[src/rtl/digit_serial_adder.sv]
// rtl/digit_serial_adder.sv - digit-serial add/subtract, DIGIT bits per cycle, LSB digit first
module digit_serial_adder #(
    parameter int WIDTH = 16,
    parameter int DIGIT = 2
) (
    input  logic             clk,
    input  logic             rst_n,
    input  logic             start,
    input  logic [WIDTH-1:0] a,
    input  logic [WIDTH-1:0] b,
    input  logic             c_in,
    input  logic             sub,
    output logic             ready,
    output logic             done,
    output logic [WIDTH-1:0] sum,
    output logic             c_out,
    output logic             overflow
);

    localparam int N  = WIDTH / DIGIT;
    localparam int CW = (N > 1) ? $clog2(N) : 1;
    localparam int IW = $clog2(WIDTH) + 1;

    localparam logic [1:0] S_IDLE = 2'd0;
    localparam logic [1:0] S_RUN  = 2'd1;
    localparam logic [1:0] S_DONE = 2'd2;

    logic [1:0]       state;
    logic [WIDTH-1:0] wa;
    logic [WIDTH-1:0] wb;
    logic [WIDTH-1:0] ws;
    logic             carry;
    logic [CW-1:0]    cnt;

    logic [IW-1:0]    base;
    logic [DIGIT-1:0] a_dig;
    logic [DIGIT-1:0] b_dig;
    logic [DIGIT-1:0] s_dig;
    logic             c_slice;
    logic             c_msb_in;
    logic             last;
    logic [WIDTH-1:0] ws_next;

    // One shared DIGIT-bit ripple slice; the working sum is patched at the current digit.
    always_comb begin
        base              = IW'(cnt) * IW'(DIGIT);
        a_dig             = wa[base +: DIGIT];
        b_dig             = wb[base +: DIGIT];
        {c_slice, s_dig}  = {1'b0, a_dig} + {1'b0, b_dig} + (DIGIT + 1)'(carry);
        c_msb_in          = a_dig[DIGIT-1] ^ b_dig[DIGIT-1] ^ s_dig[DIGIT-1];
        last              = (cnt == CW'(N - 1));
        ws_next           = ws;
        ws_next[base +: DIGIT] = s_dig;
    end

    assign ready = (state == S_IDLE);
    assign done  = (state == S_DONE);

    always_ff @(posedge clk or negedge rst_n) begin
        if (!rst_n) begin
            state    <= S_IDLE;
            wa       <= '0;
            wb       <= '0;
            ws       <= '0;
            carry    <= 1'b0;
            cnt      <= '0;
            sum      <= '0;
            c_out    <= 1'b0;
            overflow <= 1'b0;
        end else begin
            case (state)
                S_IDLE: begin
                    if (start) begin
                        // Subtraction is A + ~B + ~borrow_in.
                        wa    <= a;
                        wb    <= sub ? ~b : b;
                        carry <= c_in ^ sub;
                        ws    <= '0;
                        cnt   <= '0;
                        state <= S_RUN;
                    end
                end
                S_RUN: begin
                    ws    <= ws_next;
                    carry <= c_slice;
                    cnt   <= cnt + 1'b1;
                    if (last) begin
                        sum      <= ws_next;
                        c_out    <= c_slice;
                        overflow <= c_msb_in ^ c_slice;
                        state    <= S_DONE;
                    end
                end
                S_DONE:  state <= S_IDLE;
                default: state <= S_IDLE;
            endcase
        end
    end

endmodule

[config.mk]
export PLATFORM = asap7
export DESIGN_NAME = digit_serial_adder
export DESIGN_NICKNAME = d
export VERILOG_FILES = /design/src/rtl/digit_serial_adder.sv
export SDC_FILE = /design/constraint.sdc
export NUM_CORES = 1
export LEC_CHECK = 0
export BUFFER_PORTS_ARGS = -buffer_cell BUFx4_ASAP7_75t_R
export CAP_MARGIN = 10
export CORE_UTILIZATION = 39
export CORNER = TC
export DETAILED_ROUTE_END_ITERATION = 10
export GPL_ROUTABILITY_DRIVEN = 0
export PLACE_DENSITY_LB_ADDON = 0.05
export SLEW_MARGIN = 20
export SYNTH_ARGS = -nofsm -noshare
export SYNTH_HDL_FRONTEND = slang
export SYNTH_SLANG_ARGS = --single-unit
[constraint.sdc]
# times in ps, capacitances in fF
create_clock -name clk -period 710 [get_ports clk]
set_input_delay 71 -clock clk [delete_from_list [all_inputs] [get_ports clk]]
set_output_delay 71 -clock clk [all_outputs]
set_load 2 [all_outputs]
# Yosys cells after proc, flatten, opt, wreduce, memory -nomap -nowiden
# Cells that the tools add are included.
# W data, S select, Z words.
[op_classes]
shifts = 4
bitwise = 5
addsub = 4
muxes = 11
eq_ne = 5
reduce_logical = 6
[op_table]
columns = ["operator", "count"]
rows = [
  ["$mux W16", 2],
  ["$pmux W16 S2", 1],
  ["$shiftx A16 B5 Y2", 2],
  ["$bwmux W16", 1],
  ["$not A16 Y16", 1],
  ["$shift A2 B7 Y16 const A", 1],
  ["$shiftx A2 B7 Y16", 1],
  ["$reduce_and A2 Y1", 4],
  ["$neg A4 Y7", 1],
  ["$pmux W3 S2", 1],
  ["$mux W2", 2],
  ["$ne A2 B2 Y1 const B", 2],
  ["$pmux W2 S2", 1],
  ["$xor A1 B1 Y1", 4],
  ["$add A2 B2 Y3", 1],
  ["$add A3 B1 Y3", 1],
  ["$add A3 B1 Y3 const B", 1],
  ["$eq A3 B3 Y1 const B", 1],
  ["$mux W3", 1],
  ["$eq A2 B1 Y1 const B", 1],
  ["$eq A2 B2 Y1 const B", 1],
  ["$logic_not A2 Y1", 1],
  ["$pmux W1 S2", 1],
  ["$reduce_bool A2 Y1", 1],
  ["$mux W1", 1],
]
[word_totals]
in_bits = 37
out_inout_bits = 20
ff_bits = 72

# Depth between registers and ports, before layout
# Gate-level depths: netlist (run 1).
[logic_depth]
ltp_word = 6
depth_mapped = 11

# Least setup slack after synthesis (run 1)
# No wires, ideal clock.
[synth_timing]
path_kind = "register to register"
startpoint = "reg cnt[1]"
endpoint = "reg ws[11]"
setup_slack_ps = 277.4
synth_period_minus_slack_ps = 432.6
arrival_ps = 404.7
path_stages_with_launch = 11
setup_time_ps = 27.9
cell_sequence = "DFFASRHQNx1 BUFx3 NOR2x1 AO21x1 AO222x2 OA21x2 FAx1 INVx1 FAx1 OR3x1 OAI22x1"
[synth_via]
elab_chain_cells = 6
[synth_rtl]
columns = ["item", "line", "rtl"]
rows = [
  ["start: declaration", "33", "logic [CW-1:0] cnt;"],
  ["start signal: assignment", "86", "cnt <= cnt + 1'b1;"],
  ["$shiftx A16 B5 Y2, on equally long branches", "47, 48", ""],
  ["$add A2 B2 Y3", "49", "{c_slice, s_dig} = {1'b0, a_dig} + {1'b0, b_dig} + (DIGIT + 1)'(carry);"],
  ["$add A3 B1 Y3", "49", ""],
  ["$shiftx A2 B7 Y16", "53", "ws_next[base +: DIGIT] = s_dig;"],
  ["$bwmux W16 *", "53", ""],
  ["$pmux W16 S2 *", "71", "case (state)"],
  ["end signal: assignment", "84", "ws <= ws_next;"],
  ["end: declaration", "31", "logic [WIDTH-1:0] ws;"],
]
# Every way passes the cells marked *; elsewhere a longest branch is shown, timed or not.
# A chain may end at the register's enable or synchronous reset.

# Worst setup path after layout (run 1)
[layout_timing]
startpoint = "reg cnt[2]"
endpoint = "reg ws[13]"
# The elaborated chain is that of the path after synthesis.

==> flow_summary.json, run 1 <==
{
  "end_kind": "flip-flop",
  "cts_root_buf": "BUFx4",
  "io_buffers": 56,
  "clock_sinks": 70,
  "post-route-period-util": 0.730,
  "synth_fa_ha_area_frac": 0.00763,
  "m2_length_microns": 414,
  "drcViolationCount": 0,
  "ys_warn_count": 1,
  "wire_per_inst_microns": 1.75,
  "synth_top_cells_by_count": "DFFASRHQNx1, INVx1, NAND2x1",
  "required_ps": 757,
  "wl_m4_microns": 68,
  "power.density_mw_per_mm2": 10300,
  "die_width_microns": 13.7,
  "ctsHtreeMaxLevel": 3,
  "drtPass1Iterations": 4,
  "cts_tree": "built",
  "postRouteAntennaNets": 0,
  "ir_worst_vdd_uv": 2480,
  "worst_r2r_startpoint": "cnt[2]",
  "grt_max_degree": 71,
  "clk_latency_ps": 64,
  "p_comb_frac": 0.529,
  "initial_core_util": 0.395,
  "power.switching_uw": 262,
  "layout-drive-gt1-share": 0.319,
  "fin_nets": 510,
  "grt_util_all_layers": 0.0681,
  "holdPathEnd": "wa[1]",
  "syn_inst": 355,
  "yosys.area_share.simple": 0.153,
  "worstHoldStart": "a[1]",
  "path_clk_slew_ps": 22,
  "vias": 3474,
  "syn-mean-instance-area_sq_um": 0.151,
  "tightest_slew_ps": 180,
  "worstPathArrival_ps": 565,
  "cts_setup_buffers": 0,
  "yosysMostFrequentCell": "DFFASRHQNx1",
  "synth_compound_area_frac": 0.210,
  "fin_skew_ps": 4.10,
  "clock.fmax_mhz": 1930,
  "floorplan.rows": 43,
  "synthFlopType": "DFFASRHQNx1",
  "sequentialPowerShare": 0.347,
  "r2r_end": "ws[13]",
  "synth_cell_types": 33,
  "dieArea_sq_um": 188,
  "grt_pass1_wl_mm": 1.63,
  "io_pins": 57,
  "ys_seq_elements": 70,
  "area_growth_pct": 21.0,
  "min_path_type": "in -> reg",
  "whs_path_depth": 2,
  "overflow": 0,
  "synthArstFlopShare": 1.00,
  "critPathKind": "reg -> reg",
  "final.setup.tns_ps": 0,
  "slew_headroom": 0.437,
  "core-area_sq_um": 135,
  "yosys.area_share.xor_xnor": 0.0539,
  "startpoint": "cnt[2]",
  "ys_top_cells_by_area": "DFFASRHQNx1, NAND2x1, OA21x2",
  "diodes": 0,
  "vias_per_cell": 6.18,
  "fin_area_sq_um": 64.8,
  "clk_path_buf_depth": 2,
  "die_y_microns": 13.7,
  "netlist.area_leader.share": 0.496,
  "synth_area_leader_cell": "DFFASRHQNx1",
  "clkPwrFrac": 0.124,
  "power_leakage_nw": 41.6,
  "critPathLaunchType": "flip-flop",
  "drt_iter0_drc": 84,
  "hold_viol": 0,
  "ctsHoldBuffers": 0,
  "drv_slew": 0,
  "hpwl_microns": 719,
  "cap_violations": 0,
  "p_sw_frac": 0.395,
  "synth_comb_area_leader": "compound AO/OA/AOI/OAI gates",
  "cts_resized": 0,
  "intPower_uw": 402,
  "r2r_cells": 9,
  "yosysSeqAreaShare": 0.496,
  "numCtsBuffers": 9,
  "grt_pass1_vias": 3327,
  "setup_viol_count_final": 0,
  "outcome": "complete, no violations",
  "r2r_setup_slack_ps": 192,
  "synth.cell_area_sq_um": 53.5,
  "crit_path_max_fanout": 18,
  "final_core_util": 0.478,
  "wl_m3_microns": 462,
  "rsz0062_at_grt": "no",
  "place_area_sq_um": 63.0,
  "fin_crit_ps": 518,
  "wl_microns": 983
}
## cell usage in the layout (no fill, tap or decap), drive strengths merged, types with 7 or more instances in the layout
master	netlist	routed
TIEHI	1	70
AND2	13	13
OAI22	7	7
DFFASRHQN	70	70
OA21	33	33
NAND2	41	41
AO21	28	28
AO32	10	10
BUF	22	72
NOR2	16	16
INV	50	52
XOR2	7	7
AOI21	10	10
XNOR2	11	11
OR3	8	8
## final cells by class
| cell class | count | area (sq um) |
|---|---|---|
| Clock buffer | 14 | 1.62 |
| Multi-Input combinational cell | 212 | 22.7 |
| Sequential cell | 70 | 26.5 |
| Tap cell | 86 | 2.51 |
| Fill cell | 758 | 70.6 |
| Timing Repair Buffer | 58 | 5.89 |
| Inverter | 50 | 2.29 |
| Tie cell | 70 | 3.06 |
| Clock inverter | 2 | 0.160 |
## critical path, cell delays in order, from the launching register on
cell	delay, ps
DFFASRHQNx1	122
INVx1	88
OAI21x1	22
AO221x1	34
OA21x2	22
FAx1	32
INVx1	20
FAx1	85
OR3x1	55
OAI22x1	17
## per-stage QoR
stage / setup WS [ps] / hold slack (ps) / power (mW) / std cells
after floorplan: 277 / 49.8 / 0.528 / 424
after global placement: 203 / 58.3 / 0.586 / 546
after detailed placement: 189 / 57.2 / 0.588 / 546
after CTS: 193 / 30.2 / 0.669 / 562
after global routing: 171 / 27.4 / 0.693 / 562
final: 192 / 33.0 / 0.664 / 562
## metal layers
metal / share of wire / up-vias / global-route usage
M3: 0.47 / 154 / 0.124
M1: - / 1329 / -
M6: 0 / 0 / 0
M5: 0.039 / 0 / 0.0306
M2: 0.42 / 1951 / 0.157
M7: 0 / - / 0
M4: 0.069 / 40 / 0.0246
## power groups by stage
stage               sequential (mW)  clock (mW)  combinational [mW]
floorplan                     0.221           0               0.307
global placement              0.234           0               0.352
detailed placement            0.234           0               0.354
CTS                           0.231      0.0840               0.354
global route                  0.234      0.0883               0.370
finish                        0.230      0.0822               0.351
## state kept, by name, summed over array words and instances (netlist names)
signal and flops:
c_out 1, carry 1, cnt 3, overflow 1
state 2, sum 16, wa 16, wb 16
ws 14
## worst max path at each step
stage | end | depth (start not counted) | slack (ps)
finish | ws[13] | 9 | 192
global placement | ws[11] | 9 | 203
CTS | ws[13] | 9 | 193
detailed placement | ws[13] | 9 | 189
floorplan | ws[11] | 10 | 277
global route | ws[13] | 9 | 171
## cells by family (layout without fill, tap and decap cells)
kind of cell / after synthesis / count (layout)
AOI/OAI and AO/OA: 104 / 104
xor gates and xnor gates: 18 / 18
adders and majority gates: 2 / 2
buffers and inverters: 72 / 124
DFF: 70 / 70
other: 1 / 70
and+or+nand+nor: 88 / 88
No activity file was read; power rests on OpenSTA's default activity.
==> run 2, diff against run 1 <==
==> constraint.sdc (replaced) <==
# times in ps, capacitances in fF
create_clock -name clk -period 430 [get_ports clk]
set_input_delay 43 -clock clk [delete_from_list [all_inputs] [get_ports clk]]
set_output_delay 43 -clock clk [all_outputs]
set_load 2 [all_outputs]
==> flow_summary.json, run 2 (synthesized netlist as in run 1, its figures left out) <==
{
  "tightest_slew_ps": 198,
  "clk_path_buf_depth": 2,
  "wire_per_inst_microns": 1.71,
  "rsz0062_at_grt": "no",
  "busiest_layer": "M2",
  "hold_viol": 1,
  "vias_per_cell": 6.07,
  "clock_sinks": 70,
  "area_growth_pct": 24.3,
  "top_regs": "sum: 16 flops, wa: 16 flops, wb: 16 flops",
  "n_fill_cell": 765,
  "clkPwrFrac": 0.124,
  "worstPathArrival_ps": 457,
  "wl_microns": 986,
  "io_buffers": 56,
  "drt_iter0_drc": 54,
  "drv_slew": 0,
  "p_comb_frac": 0.563,
  "grt_pass1_wl_mm": 1.62,
  "cap_violations": 0,
  "dp_cells": 555,
  "outcome": "finished with violations",
  "ir_worst_vdd_uv": 4390,
  "layout-drive-gt1-share": 0.344,
  "grt_util_m2": 0.163,
  "die_width_microns": 13.7,
  "use_m3": 0.119,
  "slew_headroom": 0.382,
  "die_y_microns": 13.7,
  "ctsHtreeMaxLevel": 3,
  "fin_nets": 525,
  "diodes": 0,
  "cts_tree": "built",
  "layout_setup_ws_ps": 16.3,
  "final_cell_mix": "DFFASRHQNx1, TIEHIx1, BUFx4",
  "p_sw_frac": 0.383,
  "drcViolationCount": 0,
  "final_cells": 577,
  "intPower_uw": 724,
  "floorplan.rows": 43,
  "critPathLaunchType": "flip-flop",
  "clock.fmax_mhz": 2420,
  "grt_max_degree": 71,
  "cts_root_buf": "BUFx4",
  "sequentialPowerShare": 0.312,
  "end_kind": "flip-flop",
  "crit_path_max_fanout": 24,
  "post-route-period-util": 0.962,
  "grtUsagem4": 0.0210,
  "drtPass1Iterations": 3,
  "initial_core_util": 0.395,
  "dieArea_sq_um": 188,
  "required_ps": 473,
  "vias": 3505,
  "io_pins": 57,
  "core-area_sq_um": 135,
  "critPathKind": "reg -> reg",
  "power_leakage_nw": 43.9,
  "grt_pass1_vias": 3275,
  "total_power_mw": 1.17,
  "overflow": 0,
  "power.density_mw_per_mm2": 17600,
  "dpl_worst_slack_ps": -1.01,
  "failed_checks": "negative hold slack",
  "postRouteAntennaNets": 0,
  "fin_skew_ps": 3.84,
  "clk_latency_ps": 63,
  "holdWs_ps": -2.59,
  "min_path_type": "in -> async",
  "grt_util_all_layers": 0.0677,
  "power.switching_uw": 450,
  "setup_viol_count_final": 0,
  "numCtsBuffers": 9,
  "fin_crit_ps": 414,
  "hpwl_microns": 715,
  "path_clk_slew_ps": 22
}
run 2: metrics by stage:
step / area, sq um / setup TNS, ps / util
finish: 66.5 / 0 / 0.491
global placement: 64.0 / 0 / 0.472
floorplan: 56.6 / -6.39 / -
CTS: 66.2 / 0 / 0.489
global route: 66.5 / 0 / 0.491
detailed placement: 64.0 / -1.97 / 0.472
run 2: path summary, 6_finish.rpt:
kind,startpoint,end,slack (ps),depth (start not counted)
worst max-delay path,cnt[1],ws[11],16,11
worst min-delay path,rst_n,sum[13],-3,1
worst max register to register,cnt[1],ws[11],16,11
worst min register to register,ws[12],ws[12],56,1
max in group asynchronous,rst_n,wb[11],374,1
min in group clk,a[14],wa[14],6,2
run 2: power by group through the flow:
stage | Combinational [mW] | Sequential (mW) | Clock [mW]
global route | 0.695 | 0.372 | 0.156
detailed placement | 0.624 | 0.374 | 0
finish | 0.661 | 0.367 | 0.146
floorplan | 0.510 | 0.365 | 0
global placement | 0.620 | 0.374 | 0
CTS | 0.660 | 0.368 | 0.149
run 2: final cells by class:
type / count / area, sq um / share of cell area
Clock buffer: 15 / 1.85 / 0.0278
Inverter: 50 / 2.30 / 0.0346
Tie cell: 70 / 3.06 / 0.0460
Timing Repair Buffer: 73 / 7.39 / 0.111
Multi-Input combinational cell: 212 / 22.8 / 0.342
Clock inverter: 1 / 0.0875 / 0.00132
Sequential cell: 70 / 26.5 / 0.399
Tap cell: 86 / 2.51 / 0.0377
run 2: repair_timing:
action | CTS | global route
cloned | 0 | 0
setup buffers | 3 | 0
hold buffers | 0 | 3
setup endpoints to repair | 1 | 3
gates resized for setup | 0 | 2
endpoints found under the hold margin | 0 | 3
pin swaps | 1 | 2
run 2: routing by layer:
layer,part of all wire,wire [microns]
M7,0,0
M4,0.055,54
M2,0.44,435
M5,0.043,42
M6,0,0
M3,0.46,453
run 2: worst max-delay path, stage by stage, from the launching register on:
cell         delay [ps]
DFFASRHQNx1          60
BUFx10               33
NOR2x1               16
AO21x1               23
AO222x2              38
OA21x2               27
FAx1                 27
INVx1                21
FAx1                 58
BUFx3                30
OR3x1                40
OAI22x1              18
==> run 3, diff against run 2 <==
--- a/config.mk
+++ b/config.mk
@@ -11,6 +11,7 @@
 export CORNER = TC
 export DETAILED_ROUTE_END_ITERATION = 10
 export GPL_ROUTABILITY_DRIVEN = 0
+export HOLD_SLACK_MARGIN = 5.0
 export PLACE_DENSITY_LB_ADDON = 0.05
 export SLEW_MARGIN = 20
 export SYNTH_ARGS = -nofsm -noshare
==> constraint.sdc (replaced) <==
# times in ps, capacitances in fF
create_clock -name clk -period 360 [get_ports clk]
set_input_delay 36 -clock clk [delete_from_list [all_inputs] [get_ports clk]]
set_output_delay 36 -clock clk [all_outputs]
set_load 2 [all_outputs]
==> flow_summary.json, run 3 (synthesized netlist as in run 1, its figures left out) <==
{
  "crit_path_cell_trace": "BUFx6f > BUFx6f > OA211x2 > OR3x1 > OA21x2 > FAx1 > INVx1 > FAx1 > BUFx3 > OR3x1 > OAI22x1",
  "overflow": 0,
  "hpwl_microns": 733,
  "clk_latency_ps": 63,
  "power_leakage_nw": 46.7,
  "clock_sinks": 70,
  "cp_slowest_cell": "DFFASRHQNx1",
  "die_width_microns": 13.7,
  "numCtsBuffers": 9,
  "io_buffers": 56,
  "tightest_slew_ps": 176,
  "dieArea_sq_um": 188,
  "p_comb_frac": 0.593,
  "clk_path_buf_depth": 2,
  "drtPass1Iterations": 3,
  "required_ps": 403,
  "total_power_mw": 1.46,
  "crit_path_max_fanout": 10,
  "vias_per_cell": 5.93,
  "post-route-period-util": 1.10,
  "postRouteAntennaNets": 0,
  "slew_headroom": 0.452,
  "path_clk_slew_ps": 20,
  "vias": 3607,
  "grt_pass1_wl_mm": 1.70,
  "cpPeakStageDelay_ps": 61,
  "diodes": 0,
  "cap_violations": 0,
  "area_growth_pct": 28.9,
  "initial_core_util": 0.395,
  "core-area_sq_um": 135,
  "wl_m4_microns": 56,
  "drcViolationCount": 0,
  "cts_tree": "built",
  "critPathLaunchType": "flip-flop",
  "ir_worst_vdd_uv": 5080,
  "layout_setup_ws_ps": -35.9,
  "io_pins": 57,
  "failed_checks": "negative setup slack",
  "fin_crit_ps": 396,
  "clock.fmax_mhz": 2530,
  "p_sw_frac": 0.376,
  "ctsHtreeMaxLevel": 3,
  "wl_mm": 1.00,
  "m2_length_microns": 422,
  "fin_nets": 557,
  "grt_util_all_layers": 0.0703,
  "setup_viol_count_final": 10,
  "intPower_uw": 912,
  "min_path_type": "in -> async",
  "grt_max_degree": 71,
  "outcome": "finished with violations",
  "top_regs": "sum: 16 flops, wa: 16 flops, wb: 16 flops",
  "wl_m3_microns": 482,
  "sequentialPowerShare": 0.299,
  "die_y_microns": 13.7,
  "rsz0062_at_grt": "yes",
  "final_cell_mix": "DFFASRHQNx1, TIEHIx1, BUFx4",
  "layout-drive-gt1-share": 0.387,
  "holdWs_ps": 14.6,
  "end_kind": "flip-flop",
  "grt_pass1_vias": 3570,
  "power.density_mw_per_mm2": 21200,
  "power.switching_uw": 549,
  "cts_root_buf": "BUFx4",
  "final_core_util": 0.509,
  "place_area_sq_um": 65.5,
  "fin_area_sq_um": 69.0,
  "r2r_setup_slack_ps": -36,
  "fin_skew_ps": 3.56,
  "drt_iter0_drc": 48,
  "floorplan.rows": 43,
  "wire_per_inst_microns": 1.65,
  "hold_viol": 0,
  "drv_slew": 0,
  "worstPathArrival_ps": 439,
  "clkPwrFrac": 0.107,
  "critPathKind": "reg -> reg"
}
run 3: path summary, 6_finish.rpt:
path	end	from	cells after the start
max	ws[11]	cnt[1]	11
min	sum[13]	rst_n	2
max reg2reg	ws[11]	cnt[1]	11
min reg2reg	ws[12]	ws[12]	1
max in group asynchronous	wb[14]	rst_n	2
min in group clk	wa[11]	a[11]	3
run 3: power groups by stage:
stage               clock network (mW)  logic [mW]  registers [mW]
floorplan                            0       0.608           0.436
global placement                     0       0.806           0.445
detailed placement                   0       0.811           0.444
CTS                              0.161       0.858           0.438
global route                     0.168       0.913           0.444
finish                           0.157       0.867           0.438
run 3: layout make-up:
| class | count | area [sq um] |
|---|---|---|
| fillers | 761 | 66.4 |
| flip-flops and latches | 70 | 26.5 |
| multi-input cells | 212 | 22.8 |
| repair buffers | 105 | 10.0 |
| tie cells | 70 | 3.06 |
| well taps | 86 | 2.51 |
| inverters | 50 | 2.32 |
| clock buffers | 15 | 1.69 |
run 3: worst max-delay path: cells and delay by family, from the launching register on:
family / cells / cell delay, ps
AOI/OAI and AO/OA: 3 / 66
adders and majority gates: 2 / 80
buffers and inverters: 4 / 95
DFF: 1 / 61
and+or+nand+nor: 2 / 72
run 3: metal layers:
layer / global-route usage / share of wire / vias to the layer above
M1: - / - / 1422
M2: 0.160 / 0.42 / 1980
M3: 0.134 / 0.48 / 161
M4: 0.0208 / 0.056 / 44
M5: 0.0315 / 0.043 / 0
M6: 0 / 0 / 0
M7: 0 / 0 / -
run 3: per-stage QoR:
| step | std cells | TNS, ps | setup WS (ps) |
|---|---|---|---|
| floorplan | 424 | -576 | -72.5 |
| global placement | 573 | -365 | -48.3 |
| detailed placement | 573 | -432 | -53.1 |
| CTS | 606 | -246 | -34.1 |
| global route | 608 | -359 | -47.1 |
| finish | 608 | -240 | -35.9 |
run 3: what timing repair did:
action,in CTS,in global routing
setup endpoints to repair,17,12
hold endpoints to repair,12,0
hold buffers,12,0
pin swaps,8,3
cloned,0,0
setup buffers,6,2
resized for setup,2,2
